## src/rtl/br_result_queue.sv

```systemverilog
// ---------------------------------------------------------------------------
// br_result_queue
//
// Circular queue that collects resolved-branch results from the two integer
// pipes and drains them to the branch-predictor update port, up to two per
// cycle.
//
// Pairing rule for the drain side: the second output lane is used only when
// neither head entry was mispredicted and the two entries carry different
// history values. Two updates to the same counter index in one cycle cannot
// both land, and a mispredict repair has to be applied alone, so a
// mispredicted entry always leaves the queue by itself on lane 0.
//
// Optional feature macro: BR_RESULT_QUEUE_BYPASS_EN
//   When defined, an empty, unstalled, unflushed queue forwards its inputs
//   straight to the outputs in the same cycle. Any input that the pairing
//   rule does not forward is enqueued instead. When undefined, there is no
//   combinational input-to-output path and every entry is visible on the
//   outputs one cycle after it is written.
// ---------------------------------------------------------------------------
module br_result_queue #(
    parameter int ENTRY_NUM  = 8,
    parameter int HIST_WIDTH = 10,
    parameter int ADDR_WIDTH = 32
) (
    input  logic                  clk_i,
    input  logic                  rst_i,
    input  logic                  flush_i,

    input  logic [1:0]            in_valid_i,
    input  logic [ADDR_WIDTH-1:0] in_addr_i    [2],
    input  logic [HIST_WIDTH-1:0] in_hist_i    [2],
    input  logic [1:0]            in_ctr_i     [2],
    input  logic [1:0]            in_taken_i,
    input  logic [1:0]            in_mispred_i,
    input  logic [1:0]            in_is_cond_i,
    output logic                  in_ready_o,

    input  logic                  drain_stall_i,
    output logic [1:0]            out_valid_o,
    output logic [ADDR_WIDTH-1:0] out_addr_o   [2],
    output logic [HIST_WIDTH-1:0] out_hist_o   [2],
    output logic [1:0]            out_ctr_o    [2],
    output logic [1:0]            out_taken_o,
    output logic [1:0]            out_mispred_o,
    output logic [1:0]            out_is_cond_o,
    output logic [15:0]           mispred_cnt_o
);

    localparam int PTR_W = $clog2(ENTRY_NUM);
    localparam int CNT_W = PTR_W + 1;
    localparam int ENT_W = ADDR_WIDTH + HIST_WIDTH + 5;

    typedef struct packed {
        logic [ADDR_WIDTH-1:0] addr;
        logic [HIST_WIDTH-1:0] hist;
        logic [1:0]            ctr;
        logic                  taken;
        logic                  mispred;
        logic                  is_cond;
    } entry_t;

    // Two entries may drain together only if neither is a mispredict and
    // they update different counter indices.
    function automatic logic pair_ok(input entry_t a, input entry_t b);
        return (!a.mispred) && (!b.mispred) && (a.hist != b.hist);
    endfunction

    // Payload storage: not reset, only the pointers define what is live.
    entry_t                mem_q [ENTRY_NUM];

    logic [PTR_W-1:0]      head_q, head_d;
    logic [PTR_W-1:0]      tail_q, tail_d;
    logic [CNT_W-1:0]      count_q, count_d;
    logic [15:0]           mispred_cnt_q, mispred_cnt_d;

    entry_t                in_ent_s   [2];
    entry_t                cand_s     [2];
    entry_t                head_ent_s [2];
    entry_t                src_s      [2];
    entry_t                wr_data_s  [2];

    logic [PTR_W-1:0]      head_p1_s;
    logic [PTR_W-1:0]      tail_p1_s;
    logic [1:0]            n_in_s;
    logic [1:0]            avail_s;
    logic [1:0]            n_out_s;
    logic [1:0]            n_deq_s;
    logic [1:0]            skip_s;
    logic [1:0]            n_enq_s;
    logic [1:0]            out_v_s;
    logic [1:0]            wr_en_s;
    logic                  bypass_s;
    logic                  in_ready_s;
    logic                  enq_en_s;

    // Pack the input lanes and compact them so valid lanes sit at the front
    // in lane order (a lone lane 1 becomes the first candidate).
    always_comb begin
        for (int i = 0; i < 2; i++) begin
            in_ent_s[i].addr    = in_addr_i[i];
            in_ent_s[i].hist    = in_hist_i[i];
            in_ent_s[i].ctr     = in_ctr_i[i];
            in_ent_s[i].taken   = in_taken_i[i];
            in_ent_s[i].mispred = in_mispred_i[i];
            in_ent_s[i].is_cond = in_is_cond_i[i];
        end
        if (in_valid_i[0]) begin
            cand_s[0] = in_ent_s[0];
        end else begin
            cand_s[0] = in_ent_s[1];
        end
        cand_s[1] = in_ent_s[1];
        n_in_s    = {1'b0, in_valid_i[0]} + {1'b0, in_valid_i[1]};
    end

    // Read the two oldest slots; the pointer arithmetic wraps naturally.
    always_comb begin
        head_p1_s     = head_q + PTR_W'(1);
        head_ent_s[0] = mem_q[head_q];
        head_ent_s[1] = mem_q[head_p1_s];
    end

    // Choose the drain source (queue head, or the inputs when bypassing an
    // empty queue) and decide how many lanes are presented this cycle.
    always_comb begin
        bypass_s = 1'b0;
        src_s[0] = head_ent_s[0];
        src_s[1] = head_ent_s[1];
        if (count_q >= CNT_W'(2)) begin
            avail_s = 2'd2;
        end else begin
            avail_s = count_q[1:0];
        end
`ifdef BR_RESULT_QUEUE_BYPASS_EN
        if ((count_q == {CNT_W{1'b0}}) && !flush_i && !drain_stall_i) begin
            bypass_s = 1'b1;
            src_s[0] = cand_s[0];
            src_s[1] = cand_s[1];
            avail_s  = n_in_s;
        end else begin
            bypass_s = 1'b0;
        end
`endif
        out_v_s[0] = (!drain_stall_i) && (avail_s != 2'd0);
        out_v_s[1] = out_v_s[0] && (avail_s == 2'd2) && pair_ok(src_s[0], src_s[1]);
        n_out_s    = {1'b0, out_v_s[0]} + {1'b0, out_v_s[1]};
    end

    // Enqueue control: readiness comes from the registered count only, so a
    // same-cycle drain never lends space. Bypassed inputs are skipped over.
    always_comb begin
        in_ready_s = (count_q <= CNT_W'(ENTRY_NUM - 2));
        enq_en_s   = in_ready_s && !flush_i;
        if (bypass_s) begin
            n_deq_s = 2'd0;
            skip_s  = n_out_s;
        end else begin
            n_deq_s = n_out_s;
            skip_s  = 2'd0;
        end
        if (enq_en_s) begin
            n_enq_s = n_in_s - skip_s;
        end else begin
            n_enq_s = 2'd0;
        end
        wr_en_s[0] = (n_enq_s != 2'd0);
        wr_en_s[1] = (n_enq_s == 2'd2);
        if (skip_s == 2'd0) begin
            wr_data_s[0] = cand_s[0];
        end else begin
            wr_data_s[0] = cand_s[1];
        end
        wr_data_s[1] = cand_s[1];
        tail_p1_s    = tail_q + PTR_W'(1);
    end

    // Next-state for pointers, occupancy and the saturating mispredict count.
    always_comb begin
        head_d        = head_q;
        tail_d        = tail_q;
        count_d       = count_q;
        mispred_cnt_d = mispred_cnt_q;

        if (out_v_s[0] && src_s[0].mispred && (mispred_cnt_q != 16'hFFFF)) begin
            mispred_cnt_d = mispred_cnt_q + 16'd1;
        end else begin
            mispred_cnt_d = mispred_cnt_q;
        end

        if (flush_i) begin
            head_d  = {PTR_W{1'b0}};
            tail_d  = {PTR_W{1'b0}};
            count_d = {CNT_W{1'b0}};
        end else begin
            head_d  = head_q + PTR_W'(n_deq_s);
            tail_d  = tail_q + PTR_W'(n_enq_s);
            count_d = count_q + CNT_W'(n_enq_s) - CNT_W'(n_deq_s);
        end
    end

    // Drive the update port; idle lanes are forced to zero.
    always_comb begin
        for (int i = 0; i < 2; i++) begin
            entry_t ent;
            if (out_v_s[i]) begin
                ent = src_s[i];
            end else begin
                ent = {ENT_W{1'b0}};
            end
            out_addr_o[i]    = ent.addr;
            out_hist_o[i]    = ent.hist;
            out_ctr_o[i]     = ent.ctr;
            out_taken_o[i]   = ent.taken;
            out_mispred_o[i] = ent.mispred;
            out_is_cond_o[i] = ent.is_cond;
        end
        out_valid_o   = out_v_s;
        in_ready_o    = in_ready_s;
        mispred_cnt_o = mispred_cnt_q;
    end

    // Control state register with synchronous reset taking priority.
    always_ff @(posedge clk_i) begin
        if (rst_i) begin
            head_q        <= {PTR_W{1'b0}};
            tail_q        <= {PTR_W{1'b0}};
            count_q       <= {CNT_W{1'b0}};
            mispred_cnt_q <= 16'd0;
        end else begin
            head_q        <= head_d;
            tail_q        <= tail_d;
            count_q       <= count_d;
            mispred_cnt_q <= mispred_cnt_d;
        end
    end

    // Payload writes at the tail and the slot after it; suppressed in reset.
    always_ff @(posedge clk_i) begin
        if (!rst_i && wr_en_s[0]) begin
            mem_q[tail_q] <= wr_data_s[0];
        end
        if (!rst_i && wr_en_s[1]) begin
            mem_q[tail_p1_s] <= wr_data_s[1];
        end
    end

endmodule

```

## config.mk

```make
export PLATFORM = asap7
export DESIGN_NAME = br_result_queue
export DESIGN_NICKNAME = d
export VERILOG_FILES = /design/src/rtl/br_result_queue.sv
export SDC_FILE = /design/constraint.sdc
export NUM_CORES = 1
export LEC_CHECK = 0
export BUFFER_PORTS_ARGS = -buffer_cell BUFx4_ASAP7_75t_R
export CAP_MARGIN = 40
export CORE_MARGIN = 2
export CORE_UTILIZATION = 55
export CORNER = BC
export CTS_BUF_LIST = BUFx2_ASAP7_75t_R
export DETAILED_ROUTE_END_ITERATION = 16
export HOLD_SLACK_MARGIN = 12.0
export PLACE_DENSITY = 0.79
export RECOVER_POWER = 100
export SLEW_MARGIN = 20
export SYNTH_ARGS = -nofsm -noshare
export SYNTH_HDL_FRONTEND = slang
export SYNTH_SLANG_ARGS = --single-unit
```

## constraint.sdc

```tcl
# times in ps, capacitances in fF
create_clock -name clk_i -period 380 [get_ports clk_i]
set_clock_uncertainty 5 [all_clocks]
set_input_delay 38 -clock clk_i [delete_from_list [all_inputs] [get_ports clk_i]]
set_output_delay 38 -clock clk_i [all_outputs]
set_load 0.5 [all_outputs]
```

### Word level (Yosys, flattened, before mapping)

Memories as Yosys holds them, arrays and structs flattened. A register that Yosys moved wholly into a read port is not among the register bits.
Index checks and enable logic that the tools add are counted.

* add/sub/neg operators: 9
* $mul: 0
* div/mod/pow operators: 0
* $lt $le $gt $ge: 2
* equality and inequality tests: 4
* shifts and indexed selects: 0
* mux-type cells: 10
* bitwise logic cells: 0
* reductions and logical operators: 18

Operators by type and width (number)
* 47-bit two-way mux: 3
* 16-bit by 1-bit adder with 16-bit output (second input constant): 1
* 16-bit inequality test (second input constant): 1
* 1-bit logical AND: 10
* 10-bit inequality test: 1
* 3-bit by 1-bit adder with 3-bit output (second input constant): 2
* 3-bit by 2-bit adder with 3-bit output: 2
* 1-bit logical NOT: 5
* 1-bit by 1-bit adder with 2-bit output: 2
* 4-bit by 2-bit adder with 4-bit output: 1
* 2-bit == test (second input constant): 2
* 4-bit by 2-bit >= comparator with 1-bit output (second input constant): 1
* 4-bit by 3-bit less-or-equal comparator with 1-bit output (second input constant): 1
* 1-bit two-way mux: 4
* 2-bit two-way mux: 2
* 2-bit nonzero test: 2
* 4-bit by 2-bit subtractor with 4-bit output: 1
* 3-bit two-way mux: 1
* 2-bit OR reduction: 1

* bits in registers: 26
* bits in latches: 0
* RAM bits: 376
* bits in read-only memories: 0
* input port bits: 100
* output and inout port bits: 113
* word-level logic and storage cells: 48
* memories kept: 1

Memories
* mem_q: words 8, width 47, read ports 2, clocked after memory_dff 1, write ports 2, line 70 `entry_t mem_q [ENTRY_NUM];`

### Depth between registers and ports, before layout

Gate-level depths: netlist of the first run.

* depth after elaboration: 9
* depth in mapped cells: 18

### Worst setup path after synthesis of the first run

No wires, ideal clock.

* path type: register to register
* start point: reg head_q[1]
* end point: reg count_q[3]
* arrival: 377.7 ps
* data required time: 359.9 ps
* path slack: -17.8 ps
* cell stages (with the launch flop): 18
* buffers on the path: 3
* period minus slack after synthesis: 397.8 ps
* cell sequence: DFFHQNx1 -> BUFx6f -> BUFx3 -> NAND2x1 -> OA211x2 -> AO221x1 -> AO21x1 -> XOR2x2 -> OR5x1 -> OA21x2 -> BUFx6f -> INVx2 -> FAx1 -> FAx1 -> INVx1 -> FAx1 -> MAJx2 -> AND2x2

* cells in the longest elaborated chain, start to end: 8

Ends and longest elaborated chain
* start, declared: line 72 `logic [PTR_W-1:0] head_q, head_d;`
* start signal, assigned: line 226 `head_q <= {PTR_W{1'b0}};`
* 3-bit by 1-bit adder with 3-bit output (*): line 119 `head_p1_s = head_q + PTR_W'(1);`
* memory read 8 x 47 bit (*)
* branches (longest 2 deep; another with 10-bit inequality test)
* 1-bit logical AND (*): line 66 `return (!a.mispred) && (!b.mispred) && (a.hist != b.hist);`
* 1-bit logical AND (*): line 146 `out_v_s[1] = out_v_s[0] && (avail_s == 2'd2) && pair_ok(src_s[0], src_s[1]);`
* 1-bit by 1-bit adder with 2-bit output (*): line 147 `n_out_s = {1'b0, out_v_s[0]} + {1'b0, out_v_s[1]};`
* 4-bit by 2-bit subtractor with 4-bit output (*): line 198 `count_d = count_q + CNT_W'(n_enq_s) - CNT_W'(n_deq_s);`
* end signal, assigned: line 228 `count_q <= {CNT_W{1'b0}};`
* end signal, assigned: line 233 `count_q <= count_d;`
* end, declared: line 74 `logic [CNT_W-1:0] count_q, count_d;`

Every way passes the cells marked *.
A chain may end at the register's enable or synchronous reset.

==> run metrics, run 1 <==
most common cell after layout, fill and taps aside=BUFx2; vias after detailed routing=32500; cell internal pwr=3.35 mW; LEAKAGE=296 nW; DRC viols=0; Die Wd=29.1 um; detailed placement HPWL=6780 um; total global-route track usage=15.7%; fin crit share=122%; syn_nets=2878; Final setup viols=85; Setup Crit Path Kind=flop to output pin; area grow syn2layout=20.8%; post-synthesis cell type count=43; count of input and output buffers=211; Cell Area, Synth=346 um2; Yosys reg bits=402; Nets=3456; Final Slew Violations=0; Vias/cell=9.10; root buf cell=BUFx2; wire per inst=3.36 um; remaining antenna violation count=0; Worst Hold End=mem_q[7][41]$_DFFE_PP_; post-route cell area=418 um2; Reg2Reg Depth=20; M2 WL=3200 um; Die Y=29.1 um; hold crit path type=input port to flop; part of the power in registers=44.2%; Initial Util=55.8%; worst skew pair latency=83 ps; Arrival @ worst endpoint=420 ps; core box area=621 um2; die area=846 um2; H-tree depth=3; max-cap viol count=0; # clock sinks=402; DP Area=368 um2; clock-pin slew on the worst setup and hold paths=19 ps; final core occ=67.4%; maximum root-to-sink buffer count=3; power share of the combinational group=35.7%; pwr dens=11700 nW/um2; WL M4=2610 um; non-filler instance count after layout=3577; worst slack, placed=-22.1 ps; total grt overflow=0; share of cells above drive strength 1=41.6%; routed wire length=12000 um; largest net degree at the start of global routing=112; outcome=finished, violations left; syn_area_per_cell=0.125 um2; vias in the first global route=28600; CP Capture Type=output pin; IO Pins=213; routed wl M3=5570 um; final worst slack=-83.2 ps; post-synthesis cell count=2774; Worst Path Required=337 ps; failing checks=negative setup slack; CTS buffer count=73; Max IR drop VDD=0.00361 V; Yosys warning total=1; FF-to-FF End=count_q[3]$_SDFF_PP0_; sw frac=31.3%; Worst setup SP type=flop; Clock Power Share=20.1%; worst flop-to-flop path startpoint=head_q[1]$_SDFF_PP0_; placed insts=3052; Max FO, Critical Path=10; CTS tree=done; commonest non-fill, non-tap cells in the layout=444 x BUFx2, 399 x DFFHQNx1, 325 x AO21x1, 260 x INVx1, 252 x NOR2x1; Worst slew margin=43.9%; Slew @ Worst Pin=180 ps; WHS Path Cells=5; Final Hold Viols=0; Peak Freq=2160 MHz; DR pass1 iterations=5; ANT cells=0; switching power=1.53 mW; minimum clock period=463 ps; RSZ-0062 raised after global routing=yes; routability cong.=0.600; Site Rows=92; Hold WS=17.5 ps; hold path startpoint=in_addr_i[26]; reg2reg setup slack=-57 ps; Seq/Total Area, Yosys=33.9%; first-pass GRT wire length=16800 um; Iter 0 DRT Violations=1146
==> how the worst max path moves through the flow <==
stage	slack, ps	to	depth (start not counted)	startpoint
3_5_place_dp	-22	count_q[3]$_SDFF_PP0_	16	head_q[1]$_SDFF_PP0_
5_1_grt	-93	out_addr_o[3]	14	head_q[1]$_SDFF_PP0_
2_1_floorplan	-6	count_q[3]$_SDFF_PP0_	17	head_q[1]$_SDFF_PP0_
6_report	-83	out_addr_o[3]	14	head_q[1]$_SDFF_PP0_
4_1_cts	-80	out_addr_o[1]	12	head_q[1]$_SDFF_PP0_
3_3_place_gp	-20	count_q[3]$_SDFF_PP0_	17	head_q[1]$_SDFF_PP0_
==> area by class of cell <==
| class | instances | area [um2] |
|---|---|---|
| inverters | 264 | 11.7 |
| clock inverters | 15 | 0.919 |
| well taps | 184 | 5.37 |
| fillers | 2944 | 203 |
| clock buffers | 101 | 7.36 |
| multi-input cells | 1851 | 200 |
| flip-flops and latches | 402 | 117 |
| tie cells | 1 | 0.0437 |
| repair buffers | 759 | 75.8 |
==> cell families (layout without fill, tap and decap cells) <==
kind of cell	Yosys count	after routing	synth area share, %
compound gates	1082	1082	37.1
other cells	1	1	0.0126
flops	402	402	33.9
simple gates	743	744	18.9
fa+ha+maj	5	5	0.274
buf+inv	521	1139	8.91
xor+xnor	20	20	0.931
==> Yosys cell counts, drive strengths merged <==
| cell type | count | area, um2 |
|---|---|---|
| DFFHQN | 402 | 117 |
| AO21 | 327 | 28.6 |
| INV | 264 | 11.6 |
| BUF | 257 | 19.3 |
| NOR2 | 254 | 22.3 |
| AO221 | 238 | 34.7 |
| AND2 | 183 | 16.0 |
| OA211 | 176 | 20.5 |
| AO22 | 167 | 21.9 |
| NAND2 | 157 | 13.7 |
| OR3 | 84 | 7.35 |
| OA21 | 59 | 6.02 |
| OA22 | 40 | 5.83 |
| AND3 | 32 | 2.81 |
| OR2 | 20 | 1.75 |
| AOI21 | 15 | 1.75 |
| OAI22 | 14 | 2.04 |
| OAI21 | 11 | 1.28 |
| XNOR2 | 10 | 1.62 |
| XOR2 | 10 | 1.60 |
| OA222 | 9 | 1.57 |
| AO32 | 8 | 0.933 |
| AOI211 | 8 | 1.40 |
| OR4 | 7 | 0.714 |
| AO222 | 5 | 0.875 |
| FA | 4 | 0.816 |
| AO33 | 3 | 0.437 |
| NOR3 | 2 | 0.452 |
| OR5 | 2 | 0.233 |
| AND4 | 1 | 0.102 |
| AO211 | 1 | 0.233 |
| MAJ | 1 | 0.131 |
| NAND3 | 1 | 0.160 |
| OA221 | 1 | 0.233 |
| TIELO | 1 | 0.0437 |
==> per-layer routing <==
metal / up-vias / part of all wire (%) / global-route usage [%]
M4: 628 / 22 / 6.24
M7: - / 0 / 0.00654
M5: 17 / 5.1 / 5.04
M2: 16600 / 27 / 34.0
M3: 4175 / 46 / 31.4
M6: 0 / 0.19 / 0.0570
M1: 11200 / - / -
==> flip-flops by register name (all words and copies together) (netlist names) <==
| signal | count |
|---|---|
| head_q | 3 |
| mem_q | 376 |
| count_q | 4 |
| tail_q | 3 |
| mispred_cnt_o | 16 |
==> power by group through the flow <==
stage | Sequential [mW] | Combinational, mW | Clock, mW
final | 2.15 | 1.74 | 0.981
after global routing | 2.16 | 1.79 | 1.02
after CTS | 2.15 | 1.66 | 0.962
after detailed placement | 2.21 | 1.49 | 0
after global placement | 2.21 | 1.48 | 0
after floorplan | 2.19 | 1.19 | 0
==> critical path: stages (launching register included) <==
cell      delay (ps)
DFFHQNx3          51
BUFx6f            18
BUFx6f            15
INVx6              7
BUFx3             19
AO21x1            22
OA211x2           25
AOI21x1           13
XOR2x2            22
OR5x1             34
OA21x2            25
BUFx12f           17
BUFx12f           16
OA211x2           28
BUFx6f            13
==> metrics by stage <==
step / setup TNS, ps / power (mW)
global route: -5242 / 4.97
finish: -4293 / 4.87
global placement: -151 / 3.69
CTS: -3892 / 4.77
floorplan: -6.07 / 3.37
detailed placement: -226 / 3.70
==> timing repair <==
item,CTS,global route
endpoints found under the hold margin,402,76
gates resized for setup,174,89
cloned,23,14
setup buffers,26,16
pin swaps,40,45
endpoints found under the setup margin,85,87
hold buffers,297,35
Note: power is estimated with default switching activity, not from simulation.
==> run 2: changes to the inputs <==
--- a/config.mk
+++ b/config.mk
@@ -14,7 +14,7 @@
 export DETAILED_ROUTE_END_ITERATION = 16
 export HOLD_SLACK_MARGIN = 12.0
 export PLACE_DENSITY = 0.79
-export RECOVER_POWER = 100
+export RECOVER_POWER = 25
 export SLEW_MARGIN = 20
 export SYNTH_ARGS = -nofsm -noshare
 export SYNTH_HDL_FRONTEND = slang
==> run 2 against run 1 <==
Compared with the run above:
- the flow still finishes with violations (negative setup slack)
- fmax is the same
- cell count is the same
- count of clock-buffer cells in the layout is the same
- final area is essentially flat
- critical path depth is the same
- setup slack is the same
- global-route usage is the same
- total power is essentially flat
==> run metrics, run 2 (synthesized netlist as in run 1, its figures left out) <==
Reg2Reg Depth=20; max incr delay on CP=51 ps; busiest grt layer=M2; largest net degree at the start of global routing=112; share of cells above drive strength 1=41.6%; # clock sinks=402; routability cong.=0.600; routed wire length=12000 um; total grt overflow=0; M2 Usage GRT=34.0%; vias after detailed routing=32500; Fillers=2943; Worst path slowest cell=DFFHQNx3; total global-route track usage=15.7%; die area=846 um2; worst slack, placed=-22.1 ps; CP Capture Type=output pin; DR pass1 iterations=5; crit-path leading delay family=compound AO/OA/AOI/OAI gates; IO Pins=213; pwr dens=11700 nW/um2; CTS buffer count=73; WP depth=14; detailed placement HPWL=6780 um; failing checks=negative setup slack; hold crit path type=input port to flop; clock-pin slew on the worst setup and hold paths=19 ps; minimum clock period=463 ps; grt M4 use=6.24%; Hold WS=17.5 ps; Largest register FFs=376; final worst slack=-83.2 ps; Worst setup SP type=flop; max-cap viol count=0; Max IR drop VDD=0.00361 V; count of input and output buffers=211; Nets=3456; commonest non-fill, non-tap cells in the layout=443 x BUFx2, 399 x DFFHQNx1, 325 x AO21x1, 260 x INVx1, 252 x NOR2x1; root buf cell=BUFx2; Final Hold Viols=0; ANT cells=0; fin crit share=122%; worst skew pair latency=83 ps; Initial Util=55.8%; Pwr Total=4.87 mW; remaining antenna violation count=0; first-pass GRT wire length=16800 um; GR Layer Usage M3=31.4%; Worst slew margin=48.0%; Site Rows=92; Arrival @ worst endpoint=420 ps; core box area=621 um2; maximum root-to-sink buffer count=3; Final Slew Violations=0; Die Y=29.1 um; LEAKAGE=296 nW; wire per inst=3.36 um; Setup Crit Path Kind=flop to output pin; Slew @ Worst Pin=166 ps; vias in the first global route=28600; H-tree depth=3; Vias/cell=9.10; cells along the critical path=BUFx6f > BUFx6f > INVx6 > BUFx3 > AO21x1 > OA211x2 > AOI21x1 > XOR2x2 > OR5x1 > OA21x2 > BUFx12f > BUFx12f > OA211x2 > BUFx6f; most common cell after layout, fill and taps aside=BUFx2; Worst Path Required=337 ps; CTS tree=done; Max FO, Critical Path=10; Final setup viols=85; WHS Path Cells=5; outcome=finished, violations left; Die Wd=29.1 um; CP bufs+invs=7; RSZ-0062 raised after global routing=yes; area grow syn2layout=20.8%; Largest Register=mem_q; Iter 0 DRT Violations=1146; DRC viols=0; Crit path top cell by count=BUFx6f; Peak Freq=2160 MHz
[run 2: cell types whose count changed in the layout (fill, tap and decap cells not counted)]
| cell | change |
|---|---|
| BUFx3 | +1 |
| BUFx2 | -1 |
[run 2: area by class of cell]
| type | instances | area [um2] | area share (%) |
|---|---|---|---|
| tie cells | 1 | 0.0437 | 0.0105 |
| clock inverters | 15 | 0.919 | 0.220 |
| flip-flops and latches | 402 | 117 | 28.0 |
| clock buffers | 101 | 7.36 | 1.76 |
| multi-input cells | 1851 | 200 | 47.8 |
| inverters | 264 | 11.7 | 2.80 |
| repair buffers | 759 | 75.9 | 18.1 |
| well taps | 184 | 5.37 | 1.28 |
[run 2: what timing repair did]
action                                  4_1_cts  5_1_grt
gates resized for setup                     174       89
setup buffers                                26       16
endpoints found under the setup margin       85       87
pin swaps                                    40       45
endpoints found under the hold margin       402       76
hold buffers                                297       35
gates cloned                                 23       14
[run 2: power by group]
group	switching, mW	total [mW]	internal [mW]	leakage, nW
clock network	0.622	0.981	0.359	4.93
registers	0.185	2.15	1.97	59.8
logic	0.721	1.74	1.02	231
[run 2: metrics by stage]
| step | setup TNS (ps) | cell area (um2) | cells | utilization [%] |
|---|---|---|---|---|
| after floorplan | -6.07 | 347 | 2774 | - |
| after global placement | -151 | 367 | 3049 | 59.1 |
| after detailed placement | -226 | 368 | 3052 | 59.3 |
| after CTS | -3892 | 410 | 3514 | 66.0 |
| after global routing | -5242 | 418 | 3577 | 67.4 |
| final | -4293 | 418 | 3577 | 67.4 |
[run 2: worst paths after layout]
| check | startpoint | slack [ps] | end |
|---|---|---|---|
| worst max-delay path | head_q[1]$_SDFF_PP0_ | -83 | out_addr_o[3] |
| worst min-delay path | in_addr_i[26] | 18 | mem_q[7][41]$_DFFE_PP_ |
| worst max register to register | head_q[1]$_SDFF_PP0_ | -57 | count_q[3]$_SDFF_PP0_ |
| worst min register to register | mem_q[0][45]$_DFFE_PP_ | 35 | mem_q[0][45]$_DFFE_PP_ |
[run 2: metal layers]
metal  share of wire [%]  wire (um)
M4                    22       2610
M2                    27       3200
M3                    46       5570
M5                   5.1        614
M7                     0          0
M6                  0.19         23
[run 2: tightest hold or removal path, stage by stage]
cell     delay (ps)
BUFx2            10
BUFx2            12
BUFx4            18
BUFx2            19
AO221x1          20
==> run 3: changes to the inputs <==
--- a/config.mk
+++ b/config.mk
@@ -10,7 +10,6 @@
 export CORE_MARGIN = 2
 export CORE_UTILIZATION = 55
 export CORNER = BC
-export CTS_BUF_LIST = BUFx2_ASAP7_75t_R
 export DETAILED_ROUTE_END_ITERATION = 16
 export HOLD_SLACK_MARGIN = 12.0
 export PLACE_DENSITY = 0.79
==> run 3 against run 2 <==
Compared with the run above:
- the run still ends with negative setup slack unresolved
- clock power grew 30%
- first-iteration DRC count down 5.1%
- count of clock-buffer cells in the layout shrank 70
- core utilization shrank 3.0 points
- largest cell class unchanged
- combinational power decreased by 6%
- die area unchanged
- critical endpoint is now out_addr_o[2]
- sequential share of layout area is 1.3 points higher
- non-clock buffer count shrank 214
- critical path type unchanged
==> run metrics, run 3 (synthesized netlist as in run 1, its figures left out) <==
Iter 0 DRT Violations=1087; post-route cell area=400 um2; Final setup viols=73; Max IR drop VDD=0.00506 V; die area=846 um2; largest net degree at the start of global routing=112; worst skew pair latency=75 ps; Slew @ Worst Pin=180 ps; fin crit share=120%; Die Y=29.1 um; max incr delay on CP=63 ps; busiest grt layer=M2; first-pass GRT wire length=16200 um; # clock sinks=402; Final Slew Violations=0; Final Hold Viols=0; GR Layer Usage M3=30.8%; crit-path leading delay family=compound AO/OA/AOI/OAI gates; Vias/cell=9.42; Largest Register=mem_q; routability cong.=0.600; remaining antenna violation count=0; CP bufs+invs=4; CP Capture Type=output pin; Site Rows=92; minimum clock period=456 ps; Worst Path Required=337 ps; Initial Util=55.8%; Max FO, Critical Path=22; worst slack, placed=-22.1 ps; DR pass1 iterations=5; vias in the first global route=27100; vias after detailed routing=30900; LEAKAGE=280 nW; CTS tree=done; Worst path slowest cell=DFFHQNx3; total grt overflow=0; Nets=3191; wire per inst=3.51 um; source of the critical timing path=head_q[1]$_SDFF_PP0_; count of input and output buffers=211; pwr dens=12700 nW/um2; placed insts=3052; most common cell after layout, fill and taps aside=DFFHQNx1; commonest non-fill, non-tap cells in the layout=399 x DFFHQNx1, 326 x AO21x1, 260 x INVx1, 252 x NOR2x1, 238 x AO221x1; share of cells above drive strength 1=35.9%; Worst slew margin=43.9%; hold path startpoint=in_addr_i[24]; hold crit path type=input port to flop; Pwr Total=5.07 mW; H-tree depth=1; area grow syn2layout=15.4%; ANT cells=0; RSZ-0062 raised after global routing=yes; non-filler instance count after layout=3284; DP Area=368 um2; detailed placement HPWL=6780 um; Worst setup SP type=flop; Largest register FFs=376; Reg2Reg Depth=18; Setup Crit Path Kind=flop to output pin; Arrival @ worst endpoint=413 ps; DRC viols=0; Die Wd=29.1 um; worst flop-to-flop path startpoint=head_q[1]$_SDFF_PP0_; clock-pin slew on the worst setup and hold paths=18 ps; outcome=finished, violations left; final worst slack=-75.5 ps; IO Pins=213; WP depth=12; CTS buffer count=22; routed wire length=11500 um; total global-route track usage=15.0%; Fillers=3002; max-cap viol count=0; failing checks=negative setup slack; M2 Usage GRT=33.2%; core box area=621 um2; cells along the critical path=BUFx12f > AND2x2 > AO21x1 > OA22x2 > OA221x2 > XNOR2x1 > OR5x1 > OA21x2 > BUFx6f > BUFx12f > OA211x2 > BUFx6f; Peak Freq=2200 MHz; maximum root-to-sink buffer count=3; WHS Path Cells=4; root buf cell=BUFx8; grt M4 use=5.76%
[run 3: path summary, 6_finish.rpt]
kind                            end  slack [ps]
min reg2reg  mem_q[0][45]$_DFFE_PP_          35
min          mem_q[7][39]$_DFFE_PP_          13
max                   out_addr_o[2]         -76
max reg2reg   count_q[3]$_SDFF_PP0_         -46
[run 3: per-stage QoR]
stage	setup TNS, ps	util (%)	hold WS, ps
detailed placement	-226	59.3	34.3
global route	-3986	64.3	12.0
global placement	-151	59.1	33.3
floorplan	-6.07	-	32.2
finish	-3482	64.3	13.0
CTS	-3067	63.7	12.1
[run 3: worst min-delay path, stage by stage]
cell and delay [ps]:
BUFx2 11, BUFx4 18, BUFx2 18, AO221x1 19
[run 3: cell type report]
| cell class | instances | area [um2] | area share (%) |
|---|---|---|---|
| multi-input combinational | 1851 | 199 | 49.9 |
| inverter | 264 | 11.7 | 2.92 |
| timing repair buffer | 545 | 56.4 | 14.1 |
| tap | 184 | 5.37 | 1.34 |
| clock inverter | 6 | 0.496 | 0.124 |
| tie | 1 | 0.0437 | 0.0109 |
| clock buffer | 31 | 9.03 | 2.26 |
| sequential | 402 | 117 | 29.4 |
[run 3: where the power goes]
part	switching [mW]	internal [mW]	leakage, nW
clock	0.597	0.684	9.38
combinational	0.689	0.943	210
sequential	0.185	1.98	59.8
total	1.47	3.60	280
[run 3: per-layer routing]
| metal | vias to the layer above | share of wire, % | routed length, um |
|---|---|---|---|
| M4 | 492 | 21 | 2420 |
| M3 | 3855 | 47 | 5430 |
| M7 | - | 0 | 0 |
| M2 | 16000 | 28 | 3210 |
| M1 | 10600 | - | - |
| M5 | 10 | 3.9 | 451 |
| M6 | 0 | 0.061 | 7 |
[run 3: what timing repair did]
| item | in CTS | in global routing |
|---|---|---|
| setup buffers | 20 | 15 |
| pin swaps | 23 | 15 |
| hold endpoints to repair | 397 | 11 |
| gates cloned | 15 | 7 |
| setup endpoints to repair | 85 | 86 |
| resized for setup | 119 | 43 |
| hold buffers | 133 | 6 |
